==> src/rtl/elevator_pkg.sv <==
// elevator_pkg: shared defaults and scheduler state type for the elevator controller
package elevator_pkg;
  localparam int DEF_NUM_FLOORS = 8;
  localparam int DEF_FLOOR_W = 3;
  localparam int DEF_DWELL_CYCLES = 4;
  typedef enum logic [1:0] {IDLE, SERVE_UP, SERVE_DOWN, DWELL} sched_state_t;
endpackage

==> src/rtl/floor_priority_pick.sv <==
// floor_priority_pick: nearest pending floor strictly above and strictly below the car
module floor_priority_pick #(
  parameter int NUM_FLOORS = elevator_pkg::DEF_NUM_FLOORS,
  parameter int FLOOR_W = elevator_pkg::DEF_FLOOR_W
) (
  input  logic [NUM_FLOORS-1:0] pending,
  input  logic [FLOOR_W-1:0]    current_floor,
  output logic                  up_hit,
  output logic [FLOOR_W-1:0]    up_floor,
  output logic                  dn_hit,
  output logic [FLOOR_W-1:0]    dn_floor
);
  always_comb begin
    up_hit = 1'b0;
    up_floor = '0;
    dn_hit = 1'b0;
    dn_floor = '0;
    for (int i = NUM_FLOORS - 1; i >= 0; i--)
      if (pending[i] && i > int'(current_floor)) begin
        up_hit = 1'b1;
        up_floor = FLOOR_W'(i);
      end
    for (int i = 0; i < NUM_FLOORS; i++)
      if (pending[i] && i < int'(current_floor)) begin
        dn_hit = 1'b1;
        dn_floor = FLOOR_W'(i);
      end
  end
endmodule

==> src/rtl/floor_request_scheduler.sv <==
// floor_request_scheduler: SCAN-ordered target selection over a pending-floor bitmap
module floor_request_scheduler import elevator_pkg::*; #(
  parameter int NUM_FLOORS = DEF_NUM_FLOORS,
  parameter int FLOOR_W = DEF_FLOOR_W,
  parameter int DWELL_CYCLES = DEF_DWELL_CYCLES
) (
  input  logic                  clk,
  input  logic                  rst,
  input  logic [NUM_FLOORS-1:0] btn_req,
  input  logic [FLOOR_W-1:0]    current_floor,
  input  logic                  arrived,
  output logic [FLOOR_W-1:0]    floor_request,
  output logic                  request_valid,
  output logic [NUM_FLOORS-1:0] pending,
  output logic                  dir_up,
  output logic                  busy
);
  localparam int CW = $clog2(DWELL_CYCLES + 1);
  localparam logic [CW-1:0] DWELL_LOAD = CW'(DWELL_CYCLES - 1);
  sched_state_t state, state_n;
  logic [CW-1:0] cnt, cnt_n;
  logic [NUM_FLOORS-1:0] here, clr;
  logic [FLOOR_W-1:0] up_floor, dn_floor, fr_n;
  logic up_hit, dn_hit, here_pend, rv_n, dir_n;
  floor_priority_pick #(.NUM_FLOORS(NUM_FLOORS), .FLOOR_W(FLOOR_W)) u_pick (
    .pending(pending),
    .current_floor(current_floor),
    .up_hit(up_hit),
    .up_floor(up_floor),
    .dn_hit(dn_hit),
    .dn_floor(dn_floor)
  );
  assign here = int'(current_floor) < NUM_FLOORS ? NUM_FLOORS'(1) << current_floor : '0;
  assign here_pend = |(pending & here);
  assign clr = (arrived || state == DWELL || (state == IDLE && here_pend)) ? here : '0;
  assign busy = state != IDLE;
  always_comb begin
    state_n = state;
    case (state)
      IDLE:       state_n = here_pend ? DWELL : up_hit ? SERVE_UP : dn_hit ? SERVE_DOWN : IDLE;
      SERVE_UP:   state_n = arrived ? DWELL : up_hit ? SERVE_UP : IDLE;
      SERVE_DOWN: state_n = arrived ? DWELL : dn_hit ? SERVE_DOWN : IDLE;
      DWELL:      state_n = cnt != '0 ? DWELL : (dir_up && up_hit) ? SERVE_UP :
                            dn_hit ? SERVE_DOWN : up_hit ? SERVE_UP : IDLE;
      default:    state_n = IDLE;
    endcase
    // counter idles at its load value so every DWELL entry starts a full period
    cnt_n = (state == DWELL && cnt != '0) ? cnt - CW'(1) : DWELL_LOAD;
    dir_n = state_n == SERVE_UP ? 1'b1 : state_n == SERVE_DOWN ? 1'b0 : dir_up;
    rv_n = state_n == SERVE_UP || state_n == SERVE_DOWN;
    fr_n = state_n == SERVE_UP ? up_floor : state_n == SERVE_DOWN ? dn_floor :
           state_n == DWELL ? current_floor : floor_request;
  end
  always_ff @(posedge clk or posedge rst)
    if (rst) begin
      state <= IDLE;
      cnt <= DWELL_LOAD;
      pending <= '0;
      floor_request <= '0;
      request_valid <= 1'b0;
      dir_up <= 1'b1;
    end else begin
      state <= state_n;
      cnt <= cnt_n;
      pending <= (pending | btn_req) & ~clr;
      floor_request <= fr_n;
      request_valid <= rv_n;
      dir_up <= dir_n;
    end
endmodule

==> config.mk <==
export PLATFORM = asap7
export DESIGN_NAME = floor_request_scheduler
export DESIGN_NICKNAME = d
export VERILOG_FILES = /design/src/rtl/elevator_pkg.sv /design/src/rtl/floor_priority_pick.sv /design/src/rtl/floor_request_scheduler.sv
export SDC_FILE = /design/constraint.sdc
export NUM_CORES = 1
export LEC_CHECK = 0
export BUFFER_PORTS_ARGS = -buffer_cell BUFx2_ASAP7_75t_R
export CAP_MARGIN = 20
export CORE_MARGIN = 0.75
export CORE_UTILIZATION = 28
export CORNER = BC
export CTS_BUF_LIST = BUFx2_ASAP7_75t_R BUFx4_ASAP7_75t_R BUFx8_ASAP7_75t_R
export DETAILED_ROUTE_END_ITERATION = 8
export PLACE_DENSITY_LB_ADDON = 0.15
export SYNTH_ARGS = -nofsm -noshare
export SYNTH_HDL_FRONTEND = slang
export SYNTH_SLANG_ARGS = --single-unit
==> constraint.sdc <==
# times in ps, capacitances in fF
create_clock -name clk -period 250 [get_ports clk]
set_clock_uncertainty 5 [all_clocks]
set_input_delay 50 -clock clk [delete_from_list [all_inputs] [get_ports clk]]
set_output_delay 50 -clock clk [all_outputs]
set_load 2 [all_outputs]
* Yosys cells after proc, flatten, opt, wreduce, memory -nomap -nowiden
Cells that the tools add are included.
Storage, ports and cells: flip-flop bits (word level) 18, input bits 14, output and inout bits 14, word-level logic and storage cells 102
Cells by class: add/sub/neg operators 1, magnitude comparators 14, eq/ne operators 6, shifts and indexed selects 1, multiplexer cells 44, bitwise operators 4, reduce and logical (&&, ||, !) cells 26
Operator list (count):
- $mux 3 | 14
- $mux 2 | 10
- $mux 1 | 18
- $logic_and 1x1->1 | 17
- $and 8x8->8 | 2
- $gt 3x3->1 const A | 4
- $lt 3x3->1 const A | 3
- $eq 2x2->1 const B | 4
- $mux 8 | 1
- $not 8->8 | 1
- $or 8x8->8 | 1
- $pmux 2 s4 | 1
- $reduce_or 8->1 | 1
- $shl 1x3->8 const A | 1
- $gt 2x3->1 const A | 2
- $lt 1x3->1 const A | 2
- $lt 2x3->1 const A | 2
- $reduce_bool 3->1 | 2
- $eq 2x1->1 const B | 2
- $reduce_bool 2->1 | 2
- $gt 1x3->1 const A | 1
- $logic_or 1x1->1 | 3
- $sub 3x1->3 const B | 1
- $logic_not 2->1 | 1

* Longest topological paths before layout
Gate-level depths: netlist (run 1).
depth in word-level cells 18, gate-level depth with buffers 10, depth with buffers taken out 8

* Modules after synthesis
From an unflattened synthesis (run 1), not the netlist that was laid out.
Second synthesis, totals: cell total of the unflattened synthesis 186, area, all modules 22.424 µm²
Modules (own cells, without submodules):
- floor_request_scheduler | times used 1, cells an instance 128, area each 16.650 µm², seq. area each 6.823 µm²
- floor_priority_pick | times used 1, cells an instance 58, area each 5.774 µm², seq. area each 0.000 µm²

* Worst setup path before layout (run 1)
No wires, ideal clock.
kind input to register, start input port current_floor[1], end register floor_request[2], library setup time 14.7 ps, arrival time 217.2 ps, required time 230.3 ps, slack 13.1 ps, stages 9, buffers on the path 1, cells stage by stage BUFx6f AO21x1 OA211x2 AO22x2 OA31x2 OR2x6 INVx6 OA211x2 AO31x2
Between the ends: cells in the longest elaborated chain, start to end 17
RTL lines:
- start, declared | line floor_request_scheduler.sv:10 | input logic [FLOOR_W-1:0] current_floor,
- $gt 3x3->1 | line floor_priority_pick.sv:19 | if (pending[i] && i > int'(current_floor)) begin
- $logic_and 1x1->1 | line floor_priority_pick.sv:19
- $mux 1 (7 in a row) | line floor_priority_pick.sv:19
- $mux 1 | line floor_request_scheduler.sv:41, floor_request_scheduler.sv:44
- $mux 2 | line floor_request_scheduler.sv:44 | dn_hit ? SERVE_DOWN : up_hit ? SERVE_UP : IDLE;
- $mux 2 (2 in a row) | line floor_request_scheduler.sv:43 | DWELL: state_n = cnt != '0 ? DWELL : (dir_up && up_hit) ? SERVE_UP :
- $pmux 2 s4 * | line floor_request_scheduler.sv:39 | case (state)
- net state_n[0] | line floor_request_scheduler.sv:20 | sched_state_t state, state_n;
- $eq 2x2->1 | line floor_request_scheduler.sv:51 | fr_n = state_n == SERVE_UP ? up_floor : state_n == SERVE_DOWN ? dn_floor :
- $mux 3 (2 in a row) | line floor_request_scheduler.sv:51
- end signal, assigned | line floor_request_scheduler.sv:66 | floor_request <= fr_n;
- end, declared | line floor_request_scheduler.sv:12 | output logic [FLOOR_W-1:0] floor_request,
Mark *: on every way through the listed nets, which the timed path passes. The rest lies on a longest branch. A chain may end at the register's enable or synchronous reset.

* Worst setup path after layout (run 1)
start register pending[4], end register floor_request[2]
Between the ends: cells in the longest elaborated chain, start to end 13
RTL lines:
- start, declared | line floor_request_scheduler.sv:14 | output logic [NUM_FLOORS-1:0] pending,
- start signal, assigned | line floor_request_scheduler.sv:65 | pending <= (pending | btn_req) & ~clr;
- $logic_and 1x1->1 | line floor_priority_pick.sv:19
- $mux 1 (4 in a row) | line floor_priority_pick.sv:19
- $mux 1 | line floor_request_scheduler.sv:41, floor_request_scheduler.sv:44
- $mux 2 | line floor_request_scheduler.sv:44
- $mux 2 (2 in a row) | line floor_request_scheduler.sv:43
- $pmux 2 s4 * | line floor_request_scheduler.sv:39
- net state_n[0] | line floor_request_scheduler.sv:20
- $eq 2x2->1 | line floor_request_scheduler.sv:51
- $mux 3 (2 in a row) | line floor_request_scheduler.sv:51
Marks and branches as above.

==> summary.txt, run 1 <==
Critical path
  – Slowest Stage Delay on Critical Path: 56 ps
  – CP dominant cell by count: OA211x2
  – Worst path cell trace: AND2x2, OA211x2, AO22x2, OA31x2, OR2x6, INVx6, OA211x2, AO31x2
  – Worst R2R Setup Slack: 13 ps
  – Kind of cell adding the most delay to the critical path: compound AO/OA/AOI/OAI gates
  – CP endpoint kind: flop
  – Startpoint Class: flop
  – Kind of critical path: flop to flop
  – Max FO, Critical Path: 5
  – Crit path buf inv count: 1
  – Required time of the worst setup path: 267 ps
  – Slowest cell on crit path: DFFASRHQNx1
  – Critical Path AT: 254 ps

Routing
  – WL M4: 22 um
  – Post-route DRC: 0
  – First-pass DRT Iterations: 3
  – Final wirelength: 553 um
  – Routed Antenna Nets: 0
  – Initial DRC count: 62
  – DR WL M3: 295 um
  – WL/cell: 1.75 um
  – Routed M2 length: 225 um
  – DR vias/cell: 5.94
  – Vias: 1876

Floorplan
  – Row cnt: 33
  – Core region area: 80.4 sq um
  – Die ar.: 111 sq um
  – Die Span Y: 10.5 um
  – I/O pin count: 28
  – Die X: 10.5 um
  – Initial Utilization: 28.5%

Pwr
  – Flop pwr share: 26.3%
  – Power per cell area: 22800 nW/um^2
  – Static leakage: 17.3 nW
  – Worst VDD drop: 3.66 mV
  – Switching Fraction: 39.1%
  – Logic pwr share: 63.4%
  – Design Power: 0.000688 W
  – Internal: 0.000420 W
  – Clock power share: 10.3%
  – Net Sw Power: 0.000269 W

Logic synthesis
  – Syn avg cell area: 0.132 sq um
  – Cells after Synth: 173
  – Post-synth cell types: 39
  – YS warnings: 1
  – Cell area after synthesis: 22.9 sq um
  – Synth Register Bits: 18
  – Sequential share of the synthesized area: 29.8%

STA
  – RSZ-0062 raised after global routing: false
  – Fin. Hold Viols: 0
  – Relative slew slack: 62.5%
  – Final min period: 237 ps
  – Worst-margin pin slew: 120 ps
  – Final worst path period share: 94.7%
  – Max Fclk: 4220 MHz
  – Worst Hold Slack: 21.5 ps
  – Setup TNS: 0 ps
  – Final setup fails: 0
  – Max Transition Viols Final: 0

Layout
  – Layout cell share with drive strength beyond 1: 50.0%
  – ANT cells: 0
  – Final nets: 265
  – Syn-to-layout area delta: 32.2%
  – Finished Layout Cells: 316

Clocking
  – Clock latency on the worst-skew pair: 34 ps
  – CTS root buffer: BUFx2
  – Clk buf depth: 2
  – Post_cts resized: 0
  – CTS tree: built
  – CTS H-tree depth: 1
  – Post-CTS Hold Buffers: 0
  – Setup Buffers After CTS: 0
  – CTS clk-pin slew, worst paths: 25 ps
  – Num CTS Buffers: 3
  – CTS Sinks: 18

Placement
  – Cells after DPL: 312
  – I/O Buffers: 27
  – GP Congestion: 0.564
  – DP Wirelength: 457 um

GRT
  – Number of global-route vias before repair: 1816
  – Global route overflow: 0
  – Global-route wire length before repair: 874 um
  – Largest net degree at the start of global routing: 19
  – Gr usage total: 6.34%

Job
  – Number of max-cap violations: 0

Min path
  – Hold crit path type: input port to flop

Run status
  – Run status: finished clean
[state kept, by name, summed over array words and instances, names as in the netlist]
register and cells:
cnt 3, dir_up 1, floor_request 3, pending 8, request_valid 1, state 2
[synthesized netlist by cell type, drive strengths merged]
cell	n	area, sq um
NAND3	1	0.160
MAJ	1	0.131
DFFASRHQN	18	6.82
OA31	3	0.656
OA22	7	1.02
AOI221	2	0.408
OA21	9	0.919
TIEHI	1	0.0437
AOI21	4	0.467
OA211	5	0.583
AO33	2	0.292
OAI21	5	0.583
INV	24	1.20
AOI211	2	0.350
AO32	5	0.583
AND4	3	0.321
AO221	1	0.146
AND3	2	0.175
BUF	9	1.05
NOR3	1	0.292
AO31	2	0.467
OR3	14	1.24
NAND2	14	1.22
NOR2	4	0.350
AO22	3	0.408
XNOR2	2	0.321
AO21	11	0.962
OR2	7	0.700
AND2	11	1.02
[stage by stage]
stage | util (%) | instance area, sq um | setup WS [ps]
2_1_floorplan | - | 23.6 | 13.1
3_3_place_gp | 37.2 | 29.9 | -13.3
3_5_place_dp | 37.2 | 29.9 | -13.8
4_1_cts | 37.7 | 30.3 | 13.3
5_1_grt | 37.7 | 30.3 | 7.54
6_report | 37.7 | 30.3 | 13.2
[cell usage in the layout, fill, tap and decap left out, types with 2 or more instances in the layout]
cell type,count
AND2x2,10
AND3x1,2
AND4x1,2
AO21x1,11
AO22x1,2
AO31x2,2
AO32x1,5
AO33x2,2
AOI211x1,2
AOI21x1,4
AOI221x1,2
BUFx2,30
BUFx3,37
DFFASRHQNx1,18
INVx1,21
NAND2x1,14
NOR2x1,4
OA211x2,5
OA21x2,9
OA22x2,7
OA31x2,3
OAI21x1,5
OR2x2,6
OR3x1,13
TIEHIx1,18
XNOR2x2,2
[final cells by class]
class                   instances  area [sq um]
clock buffers                   4         0.394
fillers                       415          50.1
well taps                      66          1.92
multi-input cells             121          13.8
flip-flops and latches         18          6.82
repair buffers                 65          5.35
tie cells                      18         0.787
inverters                      24          1.20
[power by group through the flow]
stage | clock [W] | combinational, W | sequential, W
final | 0.0000711 | 0.000436 | 0.000181
after global routing | 0.0000766 | 0.000456 | 0.000184
after CTS | 0.0000737 | 0.000437 | 0.000182
after detailed placement | 0 | 0.000437 | 0.000185
after global placement | 0 | 0.000439 | 0.000185
after floorplan | 0 | 0.000338 | 0.000176
[path summary, 6_finish.rpt]
kind,startpoint,endpoint,cells after the start
worst max-delay path,pending[4],floor_request[2],8
worst min-delay path,btn_req[2],pending[2],2
worst max register to register,pending[4],floor_request[2],8
worst min register to register,cnt[0],cnt[2],1
max in group asynchronous,rst,cnt[0],2
min in group asynchronous,rst,state[1],2
[kinds of logic (layout without fill, tap and decap cells)]
family                   Yosys count  after routing  share of synthesized area [%]
AO/OA/AOI/OAI                     61             61                           34.3
XOR/XNOR                           2              2                           1.40
adder cells (fa/ha/maj)            1              1                          0.573
buffers and inverters             33             93                           9.81
flip-flops                        18             18                           29.8
other                              1             18                          0.191
AND/OR/NAND/NOR                   57             57                           23.9
[per-layer routing]
metal / global-route usage [%] / part of all wire, %
M2: 13.9 / 41
M3: 13.7 / 53
M4: 1.79 / 4.0
M5: 1.07 / 1.6
M6: 0 / 0
M7: 0 / 0
No activity file was read; power rests on OpenSTA's default activity.
==> run 2: changes to the inputs <==
--- a/config.mk
+++ b/config.mk
@@ -13,6 +13,7 @@
 export CTS_BUF_LIST = BUFx2_ASAP7_75t_R BUFx4_ASAP7_75t_R BUFx8_ASAP7_75t_R
 export DETAILED_ROUTE_END_ITERATION = 8
 export PLACE_DENSITY_LB_ADDON = 0.15
+export RECOVER_POWER = 100
 export SYNTH_ARGS = -nofsm -noshare
 export SYNTH_HDL_FRONTEND = slang
 export SYNTH_SLANG_ARGS = --single-unit
==> summary.txt, run 2 (synthesized netlist as in run 1, its figures left out) <==
GRT
  – Global route overflow: 0 (unchanged)
  – Largest net degree at the start of global routing: 19 (unchanged)
  – Gr usage total: 6.34% (unchanged)
  – Global-route wire length before repair: 874 um (unchanged)
  – Number of global-route vias before repair: 1816 (unchanged)

Pwr
  – Worst VDD drop: 3.65 mV (was 3.66 mV)
  – Power per cell area: 22600 nW/um^2 (was 22800 nW/um^2)
  – Static leakage: 17.0 nW (was 17.3 nW)

Critical path
  – CP endpoint kind: flop (unchanged)
  – Required time of the worst setup path: 267 ps (about the same)
  – Critical Path AT: 256 ps (was 254 ps)
  – Max FO, Critical Path: 5 (unchanged)
  – Kind of critical path: flop to flop (unchanged)
  – Startpoint Class: flop (unchanged)

Routing
  – Vias: 1867 (was 1876)
  – First-pass DRT Iterations: 3 (unchanged)
  – Routed Antenna Nets: 0 (unchanged)
  – Final wirelength: 552 um (was 553 um)
  – Post-route DRC: 0 (unchanged)
  – WL/cell: 1.75 um (about the same)
  – Initial DRC count: 42 (was 62)
  – DR vias/cell: 5.91 (was 5.94)

STA
  – Max Fclk: 4190 MHz (was 4220 MHz)
  – Final worst path period share: 95.5% (was 94.7%)
  – Fin. Hold Viols: 0 (unchanged)
  – Max Transition Viols Final: 0 (unchanged)
  – Final setup fails: 0 (unchanged)
  – Final min period: 239 ps (was 237 ps)
  – RSZ-0062 raised after global routing: false (unchanged)
  – Relative slew slack: 62.7% (was 62.5%)
  – Worst Hold Slack: 21.5 ps (about the same)
  – Worst-margin pin slew: 119 ps (was 120 ps)

Floorplan
  – I/O pin count: 28 (unchanged)
  – Die Span Y: 10.5 um (unchanged)
  – Die ar.: 111 sq um (unchanged)
  – Initial Utilization: 28.5% (unchanged)
  – Row cnt: 33 (unchanged)
  – Core region area: 80.4 sq um (unchanged)
  – Die X: 10.5 um (unchanged)

Clocking
  – CTS H-tree depth: 1 (unchanged)
  – Setup Buffers After CTS: 0 (unchanged)
  – Clk buf depth: 2 (unchanged)
  – Post_cts resized: 0 (unchanged)
  – CTS tree: built (unchanged)
  – CTS clk-pin slew, worst paths: 25 ps (about the same)
  – CTS Sinks: 18 (unchanged)
  – CTS root buffer: BUFx2 (unchanged)
  – Post-CTS Hold Buffers: 0 (unchanged)
  – Clock latency on the worst-skew pair: 34 ps (about the same)
  – Num CTS Buffers: 3 (unchanged)

Layout
  – Max reg flops: 8 (unchanged)
  – ANT cells: 0 (unchanged)
  – Layout cell share with drive strength beyond 1: 49.6% (was 50.0%)
  – Finished Layout Cells: 316 (unchanged)
  – Biggest regs: pending x8, cnt x3, floor_request x3 (unchanged)
  – Fillers: 415 (unchanged)
  – Leading cell types in the layout, fill and taps excluded: BUFx2 (38), BUFx3 (29), INVx1 (21) (was BUFx3 (37), BUFx2 (30), INVx1 (21))
  – Biggest register: pending (unchanged)
  – Final nets: 265 (unchanged)
  – Most common cell after layout, fill and taps aside: BUFx2 (was BUFx3)
  – Syn-to-layout area delta: 31.6% (was 32.2%)

Job
  – Number of max-cap violations: 0 (unchanged)

Placement
  – DP Wirelength: 457 um (unchanged)
  – I/O Buffers: 27 (unchanged)
  – Cells after DPL: 312 (unchanged)
  – GP Congestion: 0.564 (unchanged)

Run status
  – Run status: finished clean (unchanged)

Min path
  – Hold crit path type: input port to flop (unchanged)
run 2: cell count changes in the layout (fill, tap and decap cells not counted):
| cell | previous run | this run |
|---|---|---|
| AO22x1 | 2 | 3 |
| AO22x2 | 1 | 0 |
| BUFx3 | 37 | 29 |
| BUFx2 | 30 | 38 |
run 2: routing by layer:
layer / vias up / wire length, um / part of all wire, % / track usage, %
M7: - / 0 / 0 / 0
M6: 0 / 0 / 0 / 0
M5: 0 / 9 / 1.6 / 1.07
M4: 14 / 22 / 4.0 / 1.79
M3: 67 / 294 / 53 / 13.7
M2: 1037 / 226 / 41 / 13.9
M1: 749 / - / - / -
run 2: through the flow:
| step | cell area [sq um] | setup WS (ps) | setup TNS, ps | power (W) | util, % |
|---|---|---|---|---|---|
| 3_5_place_dp | 29.9 | -13.8 | -98.8 | 0.000622 | 37.2 |
| 6_report | 30.1 | 11.2 | 0 | 0.000682 | 37.5 |
| 2_1_floorplan | 23.6 | 13.1 | 0 | 0.000514 | - |
| 5_1_grt | 30.1 | 5.45 | 0 | 0.000710 | 37.5 |
| 4_1_cts | 30.3 | 13.3 | 0 | 0.000693 | 37.7 |
| 3_3_place_gp | 29.9 | -13.3 | -102 | 0.000624 | 37.2 |
run 2: layout make-up:
cell class / count / area, sq um / share of cell area [%]
Tap cell: 66 / 1.92 / 6.39
Tie cell: 18 / 0.787 / 2.61
Timing Repair Buffer: 65 / 5.23 / 17.4
Sequential cell: 18 / 6.82 / 22.7
Clock buffer: 4 / 0.394 / 1.31
Inverter: 24 / 1.20 / 3.97
Multi-Input combinational cell: 121 / 13.8 / 45.7
run 2: worst max-delay path, stage by stage, from the launching register on:
cell,delay [ps]
DFFASRHQNx1,56
AND2x2,25
OA211x2,28
AO22x1,24
OA31x2,22
OR2x6,23
INVx6,7
OA211x2,19
AO31x2,17
run 2: power breakdown:
group	switching [W]	total [W]	leakage (nW)	internal [W]
Sequential	0.0000301	0.000181	2.19	0.000151
Combinational	0.000201	0.000430	14.6	0.000229
Clock	0.0000367	0.0000710	0.283	0.0000343
Total	0.000268	0.000682	17.0	0.000414
run 2: final timing paths:
path	start	to	slack [ps]	cells past startpoint
min in group asynchronous	rst	state[1]	35	2
worst min-delay path	btn_req[2]	pending[2]	22	2
worst min register to register	cnt[0]	cnt[2]	41	1
worst max register to register	pending[4]	floor_request[2]	11	8
max in group asynchronous	rst	cnt[0]	159	2
worst max-delay path	pending[4]	floor_request[2]	11	8
==> run 3: changes to the inputs <==
==> constraint.sdc (replaced) <==
# times in ps, capacitances in fF
create_clock -name clk -period 270 [get_ports clk]
set_clock_uncertainty 5 [all_clocks]
set_input_delay 54 -clock clk [delete_from_list [all_inputs] [get_ports clk]]
set_output_delay 54 -clock clk [all_outputs]
set_load 2 [all_outputs]
==> summary.txt, run 3 (synthesized netlist as in run 1, its figures left out) <==
Placement
  – Cells after DPL: 290 (was 312)
  – I/O Buffers: 27 (unchanged)
  – DP Wirelength: 431 um (was 457 um)
  – Dpl cell area: 27.9 sq um (was 29.9 sq um)
  – GP Congestion: 0.564 (about the same)

STA
  – Final min period: 248 ps (was 239 ps)
  – Final worst path period share: 91.9% (was 95.5%)
  – Relative slew slack: 62.0% (was 62.7%)
  – Worst-margin pin slew: 122 ps (was 119 ps)
  – Final setup fails: 0 (unchanged)
  – Worst Hold Slack: 25.7 ps (was 21.5 ps)
  – Max Fclk: 4030 MHz (was 4190 MHz)
  – Setup TNS: 0 ps (unchanged)
  – Max Transition Viols Final: 0 (unchanged)
  – Fin. Hold Viols: 0 (unchanged)
  – RSZ-0062 raised after global routing: false (unchanged)

Floorplan
  – Row cnt: 33 (unchanged)
  – Die ar.: 111 sq um (unchanged)
  – Core region area: 80.4 sq um (unchanged)
  – I/O pin count: 28 (unchanged)
  – Die Span Y: 10.5 um (unchanged)
  – Initial Utilization: 28.5% (unchanged)
  – Die X: 10.5 um (unchanged)

Layout
  – Design Area, Final: 28.1 sq um (was 30.1 sq um)
  – Syn-to-layout area delta: 22.7% (was 31.6%)
  – Max reg flops: 8 (unchanged)
  – Area occupied by multi-input gates: 13.7 sq um (was 13.8 sq um)
  – Finished Layout Cells: 294 (was 316)
  – Biggest regs: pending x8, cnt x3, floor_request x3 (unchanged)
  – Most common cell after layout, fill and taps aside: BUFx2 (unchanged)
  – Biggest register: pending (unchanged)
  – Reg area: 6.82 sq um (unchanged)
  – Layout cell share with drive strength beyond 1: 44.7% (was 49.6%)
  – Final nets: 243 (was 265)
  – Leading cell types in the layout, fill and taps excluded: BUFx2 (33), INVx1 (22), DFFASRHQNx1 (18), TIEHIx1 (18), NAND2x1 (14) (was BUFx2 (38), BUFx3 (29), INVx1 (21))
  – Post-layout util: 34.9% (was 37.5%)
  – Fillers: 417 (was 415)
  – ANT cells: 0 (unchanged)

Routing
  – DR vias/cell: 6.09 (was 5.91)
  – Final wirelength: 525 um (was 552 um)
  – Post-route DRC: 0 (unchanged)
  – First-pass DRT Iterations: 2 (was 3)
  – Vias: 1789 (was 1867)
  – Initial DRC count: 62 (was 42)
  – Routed Antenna Nets: 0 (unchanged)
  – WL/cell: 1.79 um (was 1.75 um)

GRT
  – Largest net degree at the start of global routing: 19 (unchanged)
  – Global route overflow: 0 (unchanged)
  – Number of global-route vias before repair: 1696 (was 1816)
  – Global-route wire length before repair: 831 um (was 874 um)
  – Gr usage total: 5.92% (was 6.34%)

Critical path
  – Startpoint Class: flop (unchanged)
  – Worst R2R Setup Slack: 22 ps (was 11 ps)
  – Critical Path AT: 267 ps (was 256 ps)
  – CP endpoint kind: flop (unchanged)
  – Max FO, Critical Path: 6 (was 5)
  – Kind of critical path: flop to flop (unchanged)
  – Required time of the worst setup path: 289 ps (was 267 ps)

Clocking
  – Post-CTS Hold Buffers: 0 (unchanged)
  – CTS tree: built (unchanged)
  – CTS Sinks: 18 (unchanged)
  – Clk buf depth: 2 (unchanged)
  – CTS clk-pin slew, worst paths: 25 ps (about the same)
  – Clock latency on the worst-skew pair: 35 ps (was 34 ps)
  – Setup Buffers After CTS: 0 (unchanged)
  – CTS H-tree depth: 1 (unchanged)
  – CTS root buffer: BUFx2 (unchanged)
  – Post_cts resized: 0 (unchanged)
  – Num CTS Buffers: 3 (unchanged)

Pwr
  – Clock power share: 11.3% (was 10.4%)
  – Net Sw Power: 0.000237 W (was 0.000268 W)
  – Internal: 0.000349 W (was 0.000414 W)
  – Switching Fraction: 40.4% (was 39.3%)
  – Flop pwr share: 29.1% (was 26.5%)
  – Static leakage: 15.0 nW (was 17.0 nW)
  – Logic pwr share: 59.7% (was 63.1%)
  – Worst VDD drop: 3.92 mV (was 3.65 mV)
  – Power per cell area: 20900 nW/um^2 (was 22600 nW/um^2)

Run status
  – Run status: finished clean (unchanged)

Job
  – Number of max-cap violations: 0 (unchanged)

Min path
  – Hold crit path type: input port to flop (unchanged)
-- run 3: layout make-up --
| type | count | share of cell area [%] |
|---|---|---|
| timing repair buffer | 43 | 11.8 |
| tie | 18 | 2.80 |
| inverter | 24 | 4.05 |
| clock buffer | 4 | 1.40 |
| multi-input combinational | 121 | 48.8 |
| sequential | 18 | 24.3 |
| tap | 66 | 6.85 |
-- run 3: worst paths after layout --
kind	start	to	cells after the start
worst max-delay path	pending[2]	floor_request[2]	8
worst min-delay path	btn_req[0]	pending[0]	2
worst max register to register	pending[2]	floor_request[2]	8
worst min register to register	cnt[0]	cnt[2]	1
max in group asynchronous	rst	cnt[0]	2
min in group asynchronous	rst	cnt[2]	2
-- run 3: layer usage --
| metal | up-vias | wire length, um | GRT usage [%] |
|---|---|---|---|
| M7 | - | 0 | 0 |
| M6 | 0 | 0 | 0 |
| M1 | 705 | - | - |
| M3 | 65 | 272 | 12.7 |
| M2 | 1004 | 218 | 13.1 |
| M4 | 15 | 23 | 1.72 |
| M5 | 0 | 10 | 0.913 |
-- run 3: critical path, cell delays in order, from the launching register on --
cell and delay, ps:
DFFASRHQNx1 62, INVx1 17, AO21x1 26, AO33x2 31
OA31x2 21, OR2x2 28, INVx6 10, OA211x2 20
AO31x2 17
-- run 3: stage by stage --
| step | power (W) | setup WS (ps) |
|---|---|---|
| 6_report | 0.000586 | 21.9 |
| 5_1_grt | 0.000610 | 12.7 |
| 4_1_cts | 0.000603 | 25.7 |
| 3_5_place_dp | 0.000538 | 4.64 |
| 3_3_place_gp | 0.000538 | 5.34 |
| 2_1_floorplan | 0.000476 | 29.1 |
-- run 3: power groups by stage --
stage | Combinational, W | Sequential, W | Clock (W)
floorplan | 0.000313 | 0.000163 | 0
global placement | 0.000364 | 0.000175 | 0
detailed placement | 0.000363 | 0.000174 | 0
CTS | 0.000364 | 0.000171 | 0.0000680
global route | 0.000367 | 0.000173 | 0.0000704
finish | 0.000350 | 0.000170 | 0.0000662
